File: src/rtl/req_gnt_pkg.sv
// Shared parameters and helpers for the req/en/gnt requester-side client.
// Helpers work on a fixed-width vector so any line count up to MAX_N can share them.
package req_gnt_pkg;

    localparam int unsigned N_DEF            = 4;
    localparam int unsigned CNT_W_DEF        = 2;
    localparam int unsigned STARVE_LIMIT_DEF = 8;
    localparam int unsigned MAX_N            = 32;
    localparam int unsigned MAX_IDX_W        = $clog2(MAX_N);

    typedef enum logic {
        ERR_OK  = 1'b0,
        ERR_SET = 1'b1
    } err_state_e;

    // True when exactly one bit of v is set.
    function automatic logic onehot_chk(input logic [MAX_N-1:0] v);
        return (v != '0) && ((v & (v - MAX_N'(1))) == '0);
    endfunction

    // OR-of-indices encoder: exact for one-hot input, no priority chain.
    function automatic logic [MAX_IDX_W-1:0] onehot_idx(input logic [MAX_N-1:0] v);
        logic [MAX_IDX_W-1:0] idx;
        idx = '0;
        for (int unsigned i = 0; i < MAX_N; i++) begin
            if (v[i]) begin
                idx = idx | MAX_IDX_W'(i);
            end
        end
        return idx;
    endfunction

endpackage

File: src/rtl/req_gnt_line.sv
// One request line: saturating pending counter, starvation wait counter and drop pulse.
module req_gnt_line
    import req_gnt_pkg::*;
#(
    parameter int unsigned CNT_W        = CNT_W_DEF,
    parameter int unsigned STARVE_LIMIT = STARVE_LIMIT_DEF
) (
    input  logic             clock,
    input  logic             reset,
    input  logic             new_req,
    input  logic             acc,
    output logic [CNT_W-1:0] pend_cnt,
    output logic             req,
    output logic             drop,
    output logic             starve
);

    localparam int unsigned WAIT_W = $clog2(STARVE_LIMIT + 1);

    logic [WAIT_W-1:0] wait_cnt;
    logic [WAIT_W-1:0] wait_next;
    logic [CNT_W-1:0]  pend_next;
    logic              drop_next;
    logic              full;

    assign req    = (pend_cnt != '0);
    assign full   = (pend_cnt == {CNT_W{1'b1}});
    assign starve = (wait_cnt == WAIT_W'(STARVE_LIMIT));

    // Next-state for pending count, drop pulse and wait counter.
    always_comb begin
        pend_next = pend_cnt;
        drop_next = 1'b0;
        wait_next = wait_cnt;

        case ({new_req, acc})
            2'b10: begin
                if (full) begin
                    drop_next = 1'b1;
                end else begin
                    pend_next = pend_cnt + CNT_W'(1);
                end
            end
            2'b01: begin
                if (req) begin
                    pend_next = pend_cnt - CNT_W'(1);
                end
            end
            default: begin
                pend_next = pend_cnt;
            end
        endcase

        if (!req || acc) begin
            wait_next = '0;
        end else if (wait_cnt != WAIT_W'(STARVE_LIMIT)) begin
            wait_next = wait_cnt + WAIT_W'(1);
        end
    end

    always_ff @(posedge clock) begin
        if (reset) begin
            pend_cnt <= '0;
            wait_cnt <= '0;
            drop     <= 1'b0;
        end else begin
            pend_cnt <= pend_next;
            wait_cnt <= wait_next;
            drop     <= drop_next;
        end
    end

endmodule

File: src/rtl/req_gnt_client.sv
// Requester-side end of the req/en/gnt handshake: per-line queues, grant legality
// checking, served-index reporting and a sticky protocol-error flag.
module req_gnt_client
    import req_gnt_pkg::*;
#(
    parameter int unsigned N            = N_DEF,
    parameter int unsigned CNT_W        = CNT_W_DEF,
    parameter int unsigned STARVE_LIMIT = STARVE_LIMIT_DEF
) (
    input  logic                     clock,
    input  logic                     reset,
    input  logic [N-1:0]             new_req,
    input  logic [N-1:0]             gnt,
    output logic [N-1:0]             req,
    output logic                     en,
    output logic [N-1:0][CNT_W-1:0]  pend_cnt,
    output logic                     served_valid,
    output logic [$clog2(N)-1:0]     served_idx,
    output logic [N-1:0]             drop,
    output logic [N-1:0]             starve,
    output logic                     proto_err
);

    localparam int unsigned IDX_W = $clog2(N);

    logic       gnt_legal;
    logic [N-1:0] acc;
    err_state_e err_state;
    err_state_e err_next;

    assign en = |req;

    // A grant is legal only if idle, or one-hot onto a currently requesting line.
    always_comb begin
        gnt_legal = (gnt == '0)
                 || (onehot_chk(MAX_N'(gnt)) && ((gnt & req) == gnt) && en);
        acc       = gnt_legal ? gnt : '0;
    end

    for (genvar i = 0; i < int'(N); i++) begin : g_line
        req_gnt_line #(
            .CNT_W        (CNT_W),
            .STARVE_LIMIT (STARVE_LIMIT)
        ) u_line (
            .clock    (clock),
            .reset    (reset),
            .new_req  (new_req[i]),
            .acc      (acc[i]),
            .pend_cnt (pend_cnt[i]),
            .req      (req[i]),
            .drop     (drop[i]),
            .starve   (starve[i])
        );
    end

    // Sticky error: any illegal grant latches ERR_SET until reset.
    always_comb begin
        err_next = err_state;
        if (!gnt_legal) begin
            err_next = ERR_SET;
        end
    end

    always_ff @(posedge clock) begin
        if (reset) begin
            err_state <= ERR_OK;
        end else begin
            err_state <= err_next;
        end
    end

    assign proto_err = (err_state == ERR_SET);

    always_ff @(posedge clock) begin
        if (reset) begin
            served_valid <= 1'b0;
            served_idx   <= '0;
        end else begin
            served_valid <= |acc;
            served_idx   <= (|acc) ? IDX_W'(onehot_idx(MAX_N'(acc))) : '0;
        end
    end

endmodule
File: config.mk
export PLATFORM = ihp-sg13g2
export DESIGN_NAME = req_gnt_client
export DESIGN_NICKNAME = d
export VERILOG_FILES = /design/src/rtl/req_gnt_pkg.sv /design/src/rtl/req_gnt_line.sv /design/src/rtl/req_gnt_client.sv
export SDC_FILE = /design/constraint.sdc
export NUM_CORES = 1
export LEC_CHECK = 0
export ABC_AREA = 1
export BUFFER_PORTS_ARGS = -buffer_cell sg13g2_buf_2
export CORE_ASPECT_RATIO = 1.1
export CORE_MARGIN = 24
export CORE_UTILIZATION = 50
export CTS_CLUSTER_SIZE = 8
export DETAILED_ROUTE_END_ITERATION = 10
export GPL_TIMING_DRIVEN = 0
export PLACE_DENSITY = 0.82
export SYNTH_ARGS = -nofsm -noshare
export SYNTH_HDL_FRONTEND = slang
export SYNTH_SLANG_ARGS = --single-unit
File: constraint.sdc
create_clock -name clock -period 1 [get_ports clock]
set_input_delay 0.15 -clock clock [delete_from_list [all_inputs] [get_ports clock]]
set_output_delay 0.15 -clock clock [all_outputs]
set_load 0.05 [all_outputs]
==> impl_results.md, run 1 <==
- Status: finished, violations left
- Failing checks: setup timing
- Pins Over Slew Limit: 0
- Mux contribution to synthesized area: 0%
- Max frequency: 861 MHz
- Vias per cell: 4.89
- Vias: 1657
- Width of the die: 123 µm
- # diodes: 0
- Worst Hold Depth: 3
- Core Region: 5910 µm²
- Static Leak: 0.121 µW
- Pre-CTS setup slack: -0.443 ns
- Clk buf depth: 2
- Setup crit start kind: register
- Setup crit end kind: register
- Detail Route Antenna Nets: 0
- DIE HEIGHT: 130 µm
- Nets: 344
- Routed wire length per instance: 19.1 µm
- Cell variety after synth: 18
- Tot GR Track Use: 5.38%
- Htree depth: 3
- Critical path required time: 1.09 ns
- Main combinational cell family by area after synthesis: simple AND/OR/NAND/NOR gates
- Total of max-cap violations: 0
- Mapped Area: 3060 µm²
- Seq cells post-synth: 32
- DRC errors left: 0
- CTS buffer count: 9
- Pwr/cell area: 706 nW/µm²
- Metal2 usage: 13.8%
- Global-route wire length before repair: 9630 µm
- Die area: 15900 µm²
- Synth-to-layout area growth: 45.3%
- Hold-fix buffer count after cts: 0
- Setup Skew: 0.00536 ns
- # Taps: 0
- Filler cell count: 268
- Max-fanout violation count: 0
- Largest net degree at the start of global routing: 9
- CP Class: register to register
- Port Buf Inserts: 34
- Total wire length: 6470 µm
- Starting DRT DRC Count: 130
- Hold_ws: 0.0900 ns
- Site row count: 21
- DRT Pass-1 Iters: 4
- Tcrit/Tclk final: 116%
- Max-slew headroom: 92.6%
- Worst vdd ir: 0.00466 V
- Critical Path AT: 1.25 ns
- Global route hottest layer: Metal2
- Post-DP HPWL: 4280 µm
- Metal3 Resource Use GR: 8.30%
- Commonest non-fill, non-tap cell in the layout: buf_1
- Worst-path clk slew: 0.04 ns
- Setup ws final: -0.161 ns
- Fin. Hold Viols: 0
- # IOs: 35
- Setup Viol. Count Final: 30
- Clock root buffer: buf_4
- Grt ovf: 0
- Final min period: 1.16 ns
- Starting density of the core: 51.8%
- RSZ-0062 raised after global routing: true
- Synth Warn #: 1
- Vias in the first global route: 1651
- Worst-case reg-to-reg path depth: 12
- Post-synthesis compound-gate area fraction: 3.02%
- Register area share after synthesis: 51.2%
- Simple-Gate Fraction of Synth Area: 34.5%
- Syn Area/Cell: 14.1 µm²
- Worst min path class: primary input to register
- Worst Tran Pin Value: 0.187 ns
- Clock Sinks: 32
- Synthesized netlist cell count: 217
- Crit-path max FO: 7
- Worst-Skew Late Latency: 0.22 ns
- Layout cell share with drive strength beyond 1: 35.1%
- Initial antenna violation count: 0
- RD Place Congestion: 0.488
- XOR/XNOR Fraction of Synth Area: 1.90%
- Most frequent cells in the layout: 48 x buf_1, 34 x nand2_1, 34 x buf_2
- CTS tree: built
- GRT Metal4 Usage: 0.0853%
==> synth_stat cells <==
cell	number	area (µm²)
buf_1	12	87.1
tiehi	1	7.26
xor2_1	4	58.1
inv_1	24	131
nand2_1	49	356
inv_2	5	36.3
a21oi_2	2	29.0
nand2_2	3	32.7
a21oi_1	7	63.5
nor2_1	25	181
nor4_1	1	10.9
nor2_2	4	43.5
nor2b_1	6	54.4
buf_8	1	23.6
nand4_1	3	32.7
dfrbpq_1	32	1570
nor3_1	14	127
nand3_1	24	218
==> path summary, 6_finish.rpt <==
| kind | start | endpoint | slack, ns |
|---|---|---|---|
| setup / recovery | g_line[1].u_line.pend_cnt[1]$_SDFFE_PP0P_ | g_line[2].u_line.wait_cnt[2]$_SDFFE_PP0P_ | -0.16 |
| hold / removal | new_req[1] | g_line[1].u_line.drop$_SDFF_PP0_ | 0.09 |
| setup reg to reg | g_line[1].u_line.pend_cnt[1]$_SDFFE_PP0P_ | g_line[2].u_line.wait_cnt[2]$_SDFFE_PP0P_ | -0.16 |
| hold reg to reg | g_line[0].u_line.wait_cnt[0]$_SDFFE_PP0P_ | g_line[0].u_line.wait_cnt[0]$_SDFFE_PP0P_ | 0.27 |
==> cells by family after synthesis <==
logic type	Yosys count
DFF	32
other	1
AOI/OAI and AO/OA	9
and+or+nand+nor	129
buffers and inverters	42
xor gates and xnor gates	4
==> layer usage <==
layer / wire, µm / vias to the layer above
Metal4: 294 / 0
Metal3: 2650 / 36
Metal2: 3520 / 710
Metal5: 0 / -
Metal1: - / 911
==> area by class of cell <==
| class | count | area (µm²) | share of cell area, % |
|---|---|---|---|
| multi-input cells | 142 | 1360 | 30.6 |
| flip-flops and latches | 32 | 1590 | 35.8 |
| inverters | 29 | 174 | 3.92 |
| repair buffers | 75 | 789 | 17.8 |
| tie cells | 32 | 232 | 5.23 |
| clock buffers | 16 | 181 | 4.08 |
| plain buffers | 13 | 118 | 2.65 |
==> flip-flops by register name (all words and copies together) (netlist names) <==
| name | flops |
|---|---|
| g_line.u_line.wait_cnt | 16 |
| g_line.u_line.pend_cnt | 8 |
| g_line.u_line.drop | 4 |
| served_idx | 2 |
| proto_err | 1 |
| served_valid | 1 |
==> critical path, stage by stage, from the launching register on <==
cell and delay [ns]:
dfrbpq_2 0.20, inv_2 0.04, nand2_2 0.08, nand2_2 0.04, nand2_2 0.05, nand2_2 0.03, nor2_2 0.05, buf_8 0.08
buf_16 0.07, buf_1 0.07, a21oi_2 0.10, nand2_2 0.13, nor3_2 0.08
==> through the flow <==
stage               instance area, µm²  instances  power [µW]  setup TNS [ns]  utilization, %
floorplan                         3310        248        2150          -0.559               -
global route                      4440        339        3270           -5.28            75.2
finish                            4440        339        3140           -3.05            75.2
CTS                               4200        324        3070           -2.37            71.1
detailed placement                3630        284        2270           -6.42            61.4
global placement                  3610        282        2260           -2.40            61.2
==> power breakdown <==
group	switching [µW]	internal (µW)
clock	308	407
combinational	349	228
sequential	27.1	1820
==> timing repair <==
item	4_1_cts	5_1_grt
setup buffers	24	16
pin swaps	13	12
gates resized for setup	39	32
endpoints found under the setup margin	31	40
Note: power is estimated with default switching activity, not from simulation.
==> run 2, diff against run 1 <==
Settings changed: CORE_ASPECT_RATIO 1.1 to default.
==> run 2 against run 1 <==
  * The run still ends with setup timing unresolved
  * Hold slack improved by 0.0020 ns
  * Sequential share of layout area increased by 0.35 points
  * Flip-flop and latch count unchanged
  * Largest cell class unchanged
==> impl_results.md, run 2 (synthesis results as in run 1) <==
- Starting density of the core: 52.0%
- Vias in the first global route: 1610
- Highest metal used: Metal4
- Largest net degree at the start of global routing: 9
- # diodes: 0
- Setup crit end kind: register
- Grt ovf: 0
- Slowest stage delay, CP: 0.19 ns
- Failing checks: setup timing
- Tcrit/Tclk final: 113%
- Setup_tns: -1.89 ns
- Global-route wire length before repair: 9780 µm
- Non-filler instance count after layout: 333
- Width of the die: 126 µm
- Clock Sinks: 32
- Setup Viol. Count Final: 31
- Pins Over Slew Limit: 0
- Critical path required time: 1.10 ns
- Filler cell count: 268
- Setup crit start kind: register
- Max-fanout violation count: 0
- Layout cell share with drive strength beyond 1: 37.8%
- Worst-Skew Late Latency: 0.22 ns
- Vias per cell: 5.04
- RD Place Congestion: 0.504
- Htree depth: 3
- # Taps: 0
- Pwr/cell area: 699 nW/µm²
- Hold-fix buffer count after cts: 0
- Final min period: 1.13 ns
- Die area: 15900 µm²
- Largest register FFs: 16
- Top flop regs: g_line.u_line.wait_cnt x16, g_line.u_line.pend_cnt x8, g_line.u_line.drop x4
- Total of max-cap violations: 0
- Nets: 340
- Clk buf depth: 2
- Vias: 1679
- Core Region: 5880 µm²
- Most frequent cells in the layout: 42 x buf_1, 34 x buf_2, 32 x tiehi
- Detail Route Antenna Nets: 0
- Worst vdd ir: 0.00968 V
- Fin. Hold Viols: 0
- Clock root buffer: buf_4
- Tot GR Track Use: 5.59%
- Critical Path AT: 1.23 ns
- Static Leak: 0.123 µW
- Worst min path class: primary input to register
- CP Class: register to register
- DRC errors left: 0
- Worst Tran Pin Value: 0.183 ns
- Worst-path clk slew: 0.04 ns
- Slowest-stage cell, CP: dfrbpq_2
- Port Buf Inserts: 34
- Synth-to-layout area growth: 44.0%
- Core Util, Final: 74.9%
- Setup ws final: -0.127 ns
- RSZ-0062 raised after global routing: true
- WL Metal2: 3480 µm
- DIE HEIGHT: 126 µm
- Post-DP HPWL: 4210 µm
- Critical-path cell list: inv_2 > nand2_2 > nand3_1 > nand2_2 > nand2_2 > nor2_2 > buf_8 > buf_16 > nand3_1 > nand3_1 > nor2b_2
- Total wire length: 6320 µm
- Placed cells: 284
- Commonest non-fill, non-tap cell in the layout: buf_1
- WL Metal4: 284 µm
- Largest Register: g_line.u_line.wait_cnt
- Fin area: 4410 µm²
- Starting DRT DRC Count: 143
- CTS buffer count: 9
- Max frequency: 888 MHz
- Initial antenna violation count: 0
- Setup Skew: 0.00487 ns
- Area after DPL: 3630 µm²
- # IOs: 35
- Crit-path max FO: 8
- DRT Pass-1 Iters: 4
- Hold_ws: 0.0920 ns
- Max-slew headroom: 92.7%
- Metal3 routed WL: 2560 µm
- Site row count: 20
- Routed wire length per instance: 19.0 µm
- CTS tree: built
- Status: finished, violations left
run 2: cell count changes in the layout (fill, tap and decap cells not counted), sizes merged:
cell | previous run | this run
buf | 104 | 98
run 2: timing repair:
item | in CTS | in global routing
setup buffers | 24 | 12
endpoints found under the setup margin | 31 | 39
pin swaps | 15 | 14
gates resized for setup | 41 | 30
run 2: cell type report:
| type | count | area, µm² | area share [%] |
|---|---|---|---|
| sequential | 32 | 1590 | 36.1 |
| buffer | 13 | 118 | 2.68 |
| timing repair buffer | 71 | 724 | 16.4 |
| inverter | 29 | 172 | 3.91 |
| multi-input combinational | 142 | 1400 | 31.8 |
| clock buffer | 14 | 167 | 3.79 |
| tie | 32 | 232 | 5.27 |
run 2: through the flow:
step           worst slack (ns)  total power [µW]
2_1_floorplan            -0.102              2150
3_5_place_dp             -0.404              2270
5_1_grt                  -0.227              3200
3_3_place_gp             -0.170              2260
6_report                 -0.127              3080
4_1_cts                  -0.117              3060
run 2: worst paths after layout:
path | to | cells after the start | slack (ns) | start
max reg2reg | g_line[3].u_line.pend_cnt[1]$_SDFFE_PP0P_ | 11 | -0.13 | g_line[3].u_line.pend_cnt[0]$_SDFFE_PP0P_
min reg2reg | g_line[3].u_line.wait_cnt[0]$_SDFFE_PP0P_ | 1 | 0.27 | g_line[3].u_line.wait_cnt[0]$_SDFFE_PP0P_
max | g_line[3].u_line.pend_cnt[1]$_SDFFE_PP0P_ | 11 | -0.13 | g_line[3].u_line.pend_cnt[0]$_SDFFE_PP0P_
min | g_line[1].u_line.drop$_SDFF_PP0_ | 3 | 0.09 | new_req[1]
run 2: metal layers:
metal / vias to the layer above / track usage, %
Metal5: - / 0
Metal4: 0 / 0
Metal3: 45 / 8.56
Metal2: 733 / 14.5
Metal1: 901 / -
run 2: critical path: cells and delay by family (launching register included):
kind	cells	cell delay [ns]
buf+inv	3	0.19
flops	1	0.19
simple gates	8	0.61
run 2: power breakdown:
part	internal, µW	total, µW	switching, µW
logic	198	542	343
registers	1820	1840	26.7
clock network	385	695	310
==> run 3, diff against run 2 <==
Settings changed: CORE_UTILIZATION 50 to 45, CTS_BUF_LIST from default to sg13g2_buf_16, PLACE_DENSITY 0.82 to 0.76.
==> run 3 against run 2 <==
  * The run still ends with setup timing unresolved
  * Register-to-register slack got worse by 0.05 ns
  * Die area up 6.8%
  * Non-clock buffer count shrank 3
  * Combinational power shrank 3%
  * Via count shrank 2.4%
  * Critical endpoint is now g_line[3].u_line.pend_cnt[0]$_SDFFE_PP0P_
  * Largest power group unchanged
==> impl_results.md, run 3 (synthesis results as in run 1) <==
- RD Place Congestion: 0.490
- Fin. Hold Viols: 0
- Final min period: 1.17 ns
- Top flop regs: g_line.u_line.wait_cnt x16, g_line.u_line.pend_cnt x8, g_line.u_line.drop x4
- Global-route wire length before repair: 9530 µm
- Starting DRT DRC Count: 135
- Clk buf depth: 2
- Site row count: 21
- Pwr/cell area: 913 nW/µm²
- Failing checks: setup timing
- Slowest stage delay, CP: 0.18 ns
- # IOs: 35
- Worst-case reg-to-reg path depth: 12
- Setup Viol. Count Final: 31
- FF-to-FF Start: g_line[3].u_line.pend_cnt[1]$_SDFFE_PP0P_
- Critical Path AT: 1.21 ns
- Pins Over Slew Limit: 0
- CP Launch Point: g_line[3].u_line.pend_cnt[1]$_SDFFE_PP0P_
- DIE HEIGHT: 130 µm
- Max frequency: 852 MHz
- Crit-path max FO: 7
- DRC errors left: 0
- WL Metal4: 291 µm
- # Taps: 0
- Detail Route Antenna Nets: 0
- Stages on worst setup path: 12
- Largest register FFs: 16
- CTS buffer count: 9
- Critical-path cell list: inv_2 > nand2_2 > nand3_1 > nand2_2 > nand2_2 > nor2_2 > buf_8 > buf_16 > nand3_1 > nand3_1 > nand2_1 > nor2b_1
- RSZ-0062 raised after global routing: true
- Routed wire length per instance: 18.5 µm
- Worst min path class: primary input to register
- Crit path max-delay family: simple AND/OR/NAND/NOR gates
- Total wire length: 6120 µm
- Die area: 17000 µm²
- Total of max-cap violations: 0
- DRT Pass-1 Iters: 4
- Initial antenna violation count: 0
- WL Metal2: 3380 µm
- Vias: 1638
- Synth-to-layout area growth: 49.2%
- Starting density of the core: 47.0%
- Metal3 routed WL: 2450 µm
- Max-fanout violation count: 0
- Worst reg2reg endpoint: g_line[3].u_line.pend_cnt[0]$_SDFFE_PP0P_
- Commonest non-fill, non-tap cell in the layout: buf_1
- Worst setup path endpoint: g_line[3].u_line.pend_cnt[0]$_SDFFE_PP0P_
- Setup crit end kind: register
- Setup_tns: -3.17 ns
- Largest Register: g_line.u_line.wait_cnt
- Setup Skew: 0.00343 ns
- Nets: 337
- Most frequent cells in the layout: 40 x buf_1, 37 x nand2_1, 32 x tiehi, 32 x buf_2, 28 x inv_1
- Layout cell share with drive strength beyond 1: 33.2%
- Vias per cell: 4.95
- Register-to-Register Setup Slack: -0.17 ns
- Post-DP HPWL: 4190 µm
- Grt ovf: 0
- Clock Sinks: 32
- Worst Tran Pin Value: 0.187 ns
- Tot GR Track Use: 5.07%
- Tcrit/Tclk final: 117%
- Worst-Skew Late Latency: 0.16 ns
- Worst vdd ir: 0.0109 V
- Worst-path clk slew: 0.02 ns
- Port Buf Inserts: 34
- Slowest-stage cell, CP: dfrbpq_2
- Setup crit start kind: register
- Core Region: 6520 µm²
- Hold-fix buffer count after cts: 0
- # diodes: 0
- Setup ws final: -0.174 ns
- Status: finished, violations left
- Largest net degree at the start of global routing: 9
- Width of the die: 130 µm
- Number of buffer and inverter stages on the critical path: 3
- Clock root buffer: buf_16
- CTS tree: built
- Htree depth: 3
- Hold_ws: 0.160 ns
- Vias in the first global route: 1566
- Critical path required time: 1.03 ns
- Static Leak: 0.157 µW
- CP Class: register to register
- Max-slew headroom: 92.5%
run 3: cell types whose count changed in the layout (fill, tap and decap cells not counted), sizes merged:
cell | previous run | this run
inv | 29 | 35
buf | 98 | 90
run 3: worst reg2reg max path, stage by stage, from the launching register on:
cell	delay (ns)
dfrbpq_2	0.18
inv_2	0.03
nand2_2	0.04
nand3_1	0.09
nand2_2	0.06
nand2_2	0.06
nor2_2	0.10
buf_8	0.10
buf_16	0.07
nand3_1	0.12
nand3_1	0.08
nand2_1	0.06
nor2b_1	0.06
run 3: what timing repair did:
| item | CTS | global route |
|---|---|---|
| cloned | 0 | 0 |
| pin swaps | 12 | 10 |
| endpoints found under the setup margin | 26 | 37 |
| hold endpoints to repair | 0 | 0 |
| gates resized for setup | 29 | 21 |
| setup buffers | 28 | 8 |
run 3: worst min path at each step:
stage          slack [ns]                                         to  cells after the start                                      start
6_report             0.16           g_line[1].u_line.drop$_SDFF_PP0_                      3                                 new_req[1]
5_1_grt              0.16           g_line[2].u_line.drop$_SDFF_PP0_                      3                                 new_req[2]
4_1_cts              0.15           g_line[0].u_line.drop$_SDFF_PP0_                      3                                 new_req[0]
3_5_place_dp         0.27  g_line[3].u_line.wait_cnt[0]$_SDFFE_PP0P_                      1  g_line[3].u_line.wait_cnt[0]$_SDFFE_PP0P_
3_3_place_gp         0.26  g_line[2].u_line.wait_cnt[0]$_SDFFE_PP0P_                      1  g_line[2].u_line.wait_cnt[0]$_SDFFE_PP0P_
2_1_floorplan        0.20  g_line[0].u_line.pend_cnt[1]$_SDFFE_PP0P_                      1                                      reset
run 3: cell type report:
type | count | area (µm²)
Inverter | 29 | 171
Sequential cell | 32 | 1580
Tie cell | 32 | 232
Buffer | 13 | 111
Clock inverter | 6 | 32.7
Clock buffer | 9 | 408
Multi-Input combinational cell | 142 | 1380
Timing Repair Buffer | 68 | 650
Fill cell | 317 | 1950
run 3: power breakdown:
group	switching [µW]	total, µW	internal, µW
sequential	25.6	1850	1820
clock	473	1800	1320
combinational	336	528	192
total	835	4170	3330
run 3: layer usage:
| layer | share of wire, % | vias up | track usage [%] |
|---|---|---|---|
| Metal5 | 0 | - | 0 |
| Metal4 | 4.8 | 0 | 0.0267 |
| Metal3 | 40 | 51 | 7.23 |
| Metal2 | 55 | 693 | 13.8 |
| Metal1 | - | 894 | - |
run 3: per-stage QoR:
stage / area [µm²] / setup WS, ns / std cells / power (µW) / utilization, %
6_report: 4570 / -0.174 / 331 / 4170 / 70.1
5_1_grt: 4570 / -0.232 / 331 / 4320 / 70.1
4_1_cts: 4430 / -0.129 / 327 / 4170 / 67.9
3_5_place_dp: 3630 / -0.413 / 284 / 2270 / 55.7
3_3_place_gp: 3610 / -0.177 / 282 / 2260 / 55.5
2_1_floorplan: 3310 / -0.102 / 248 / 2150 / -
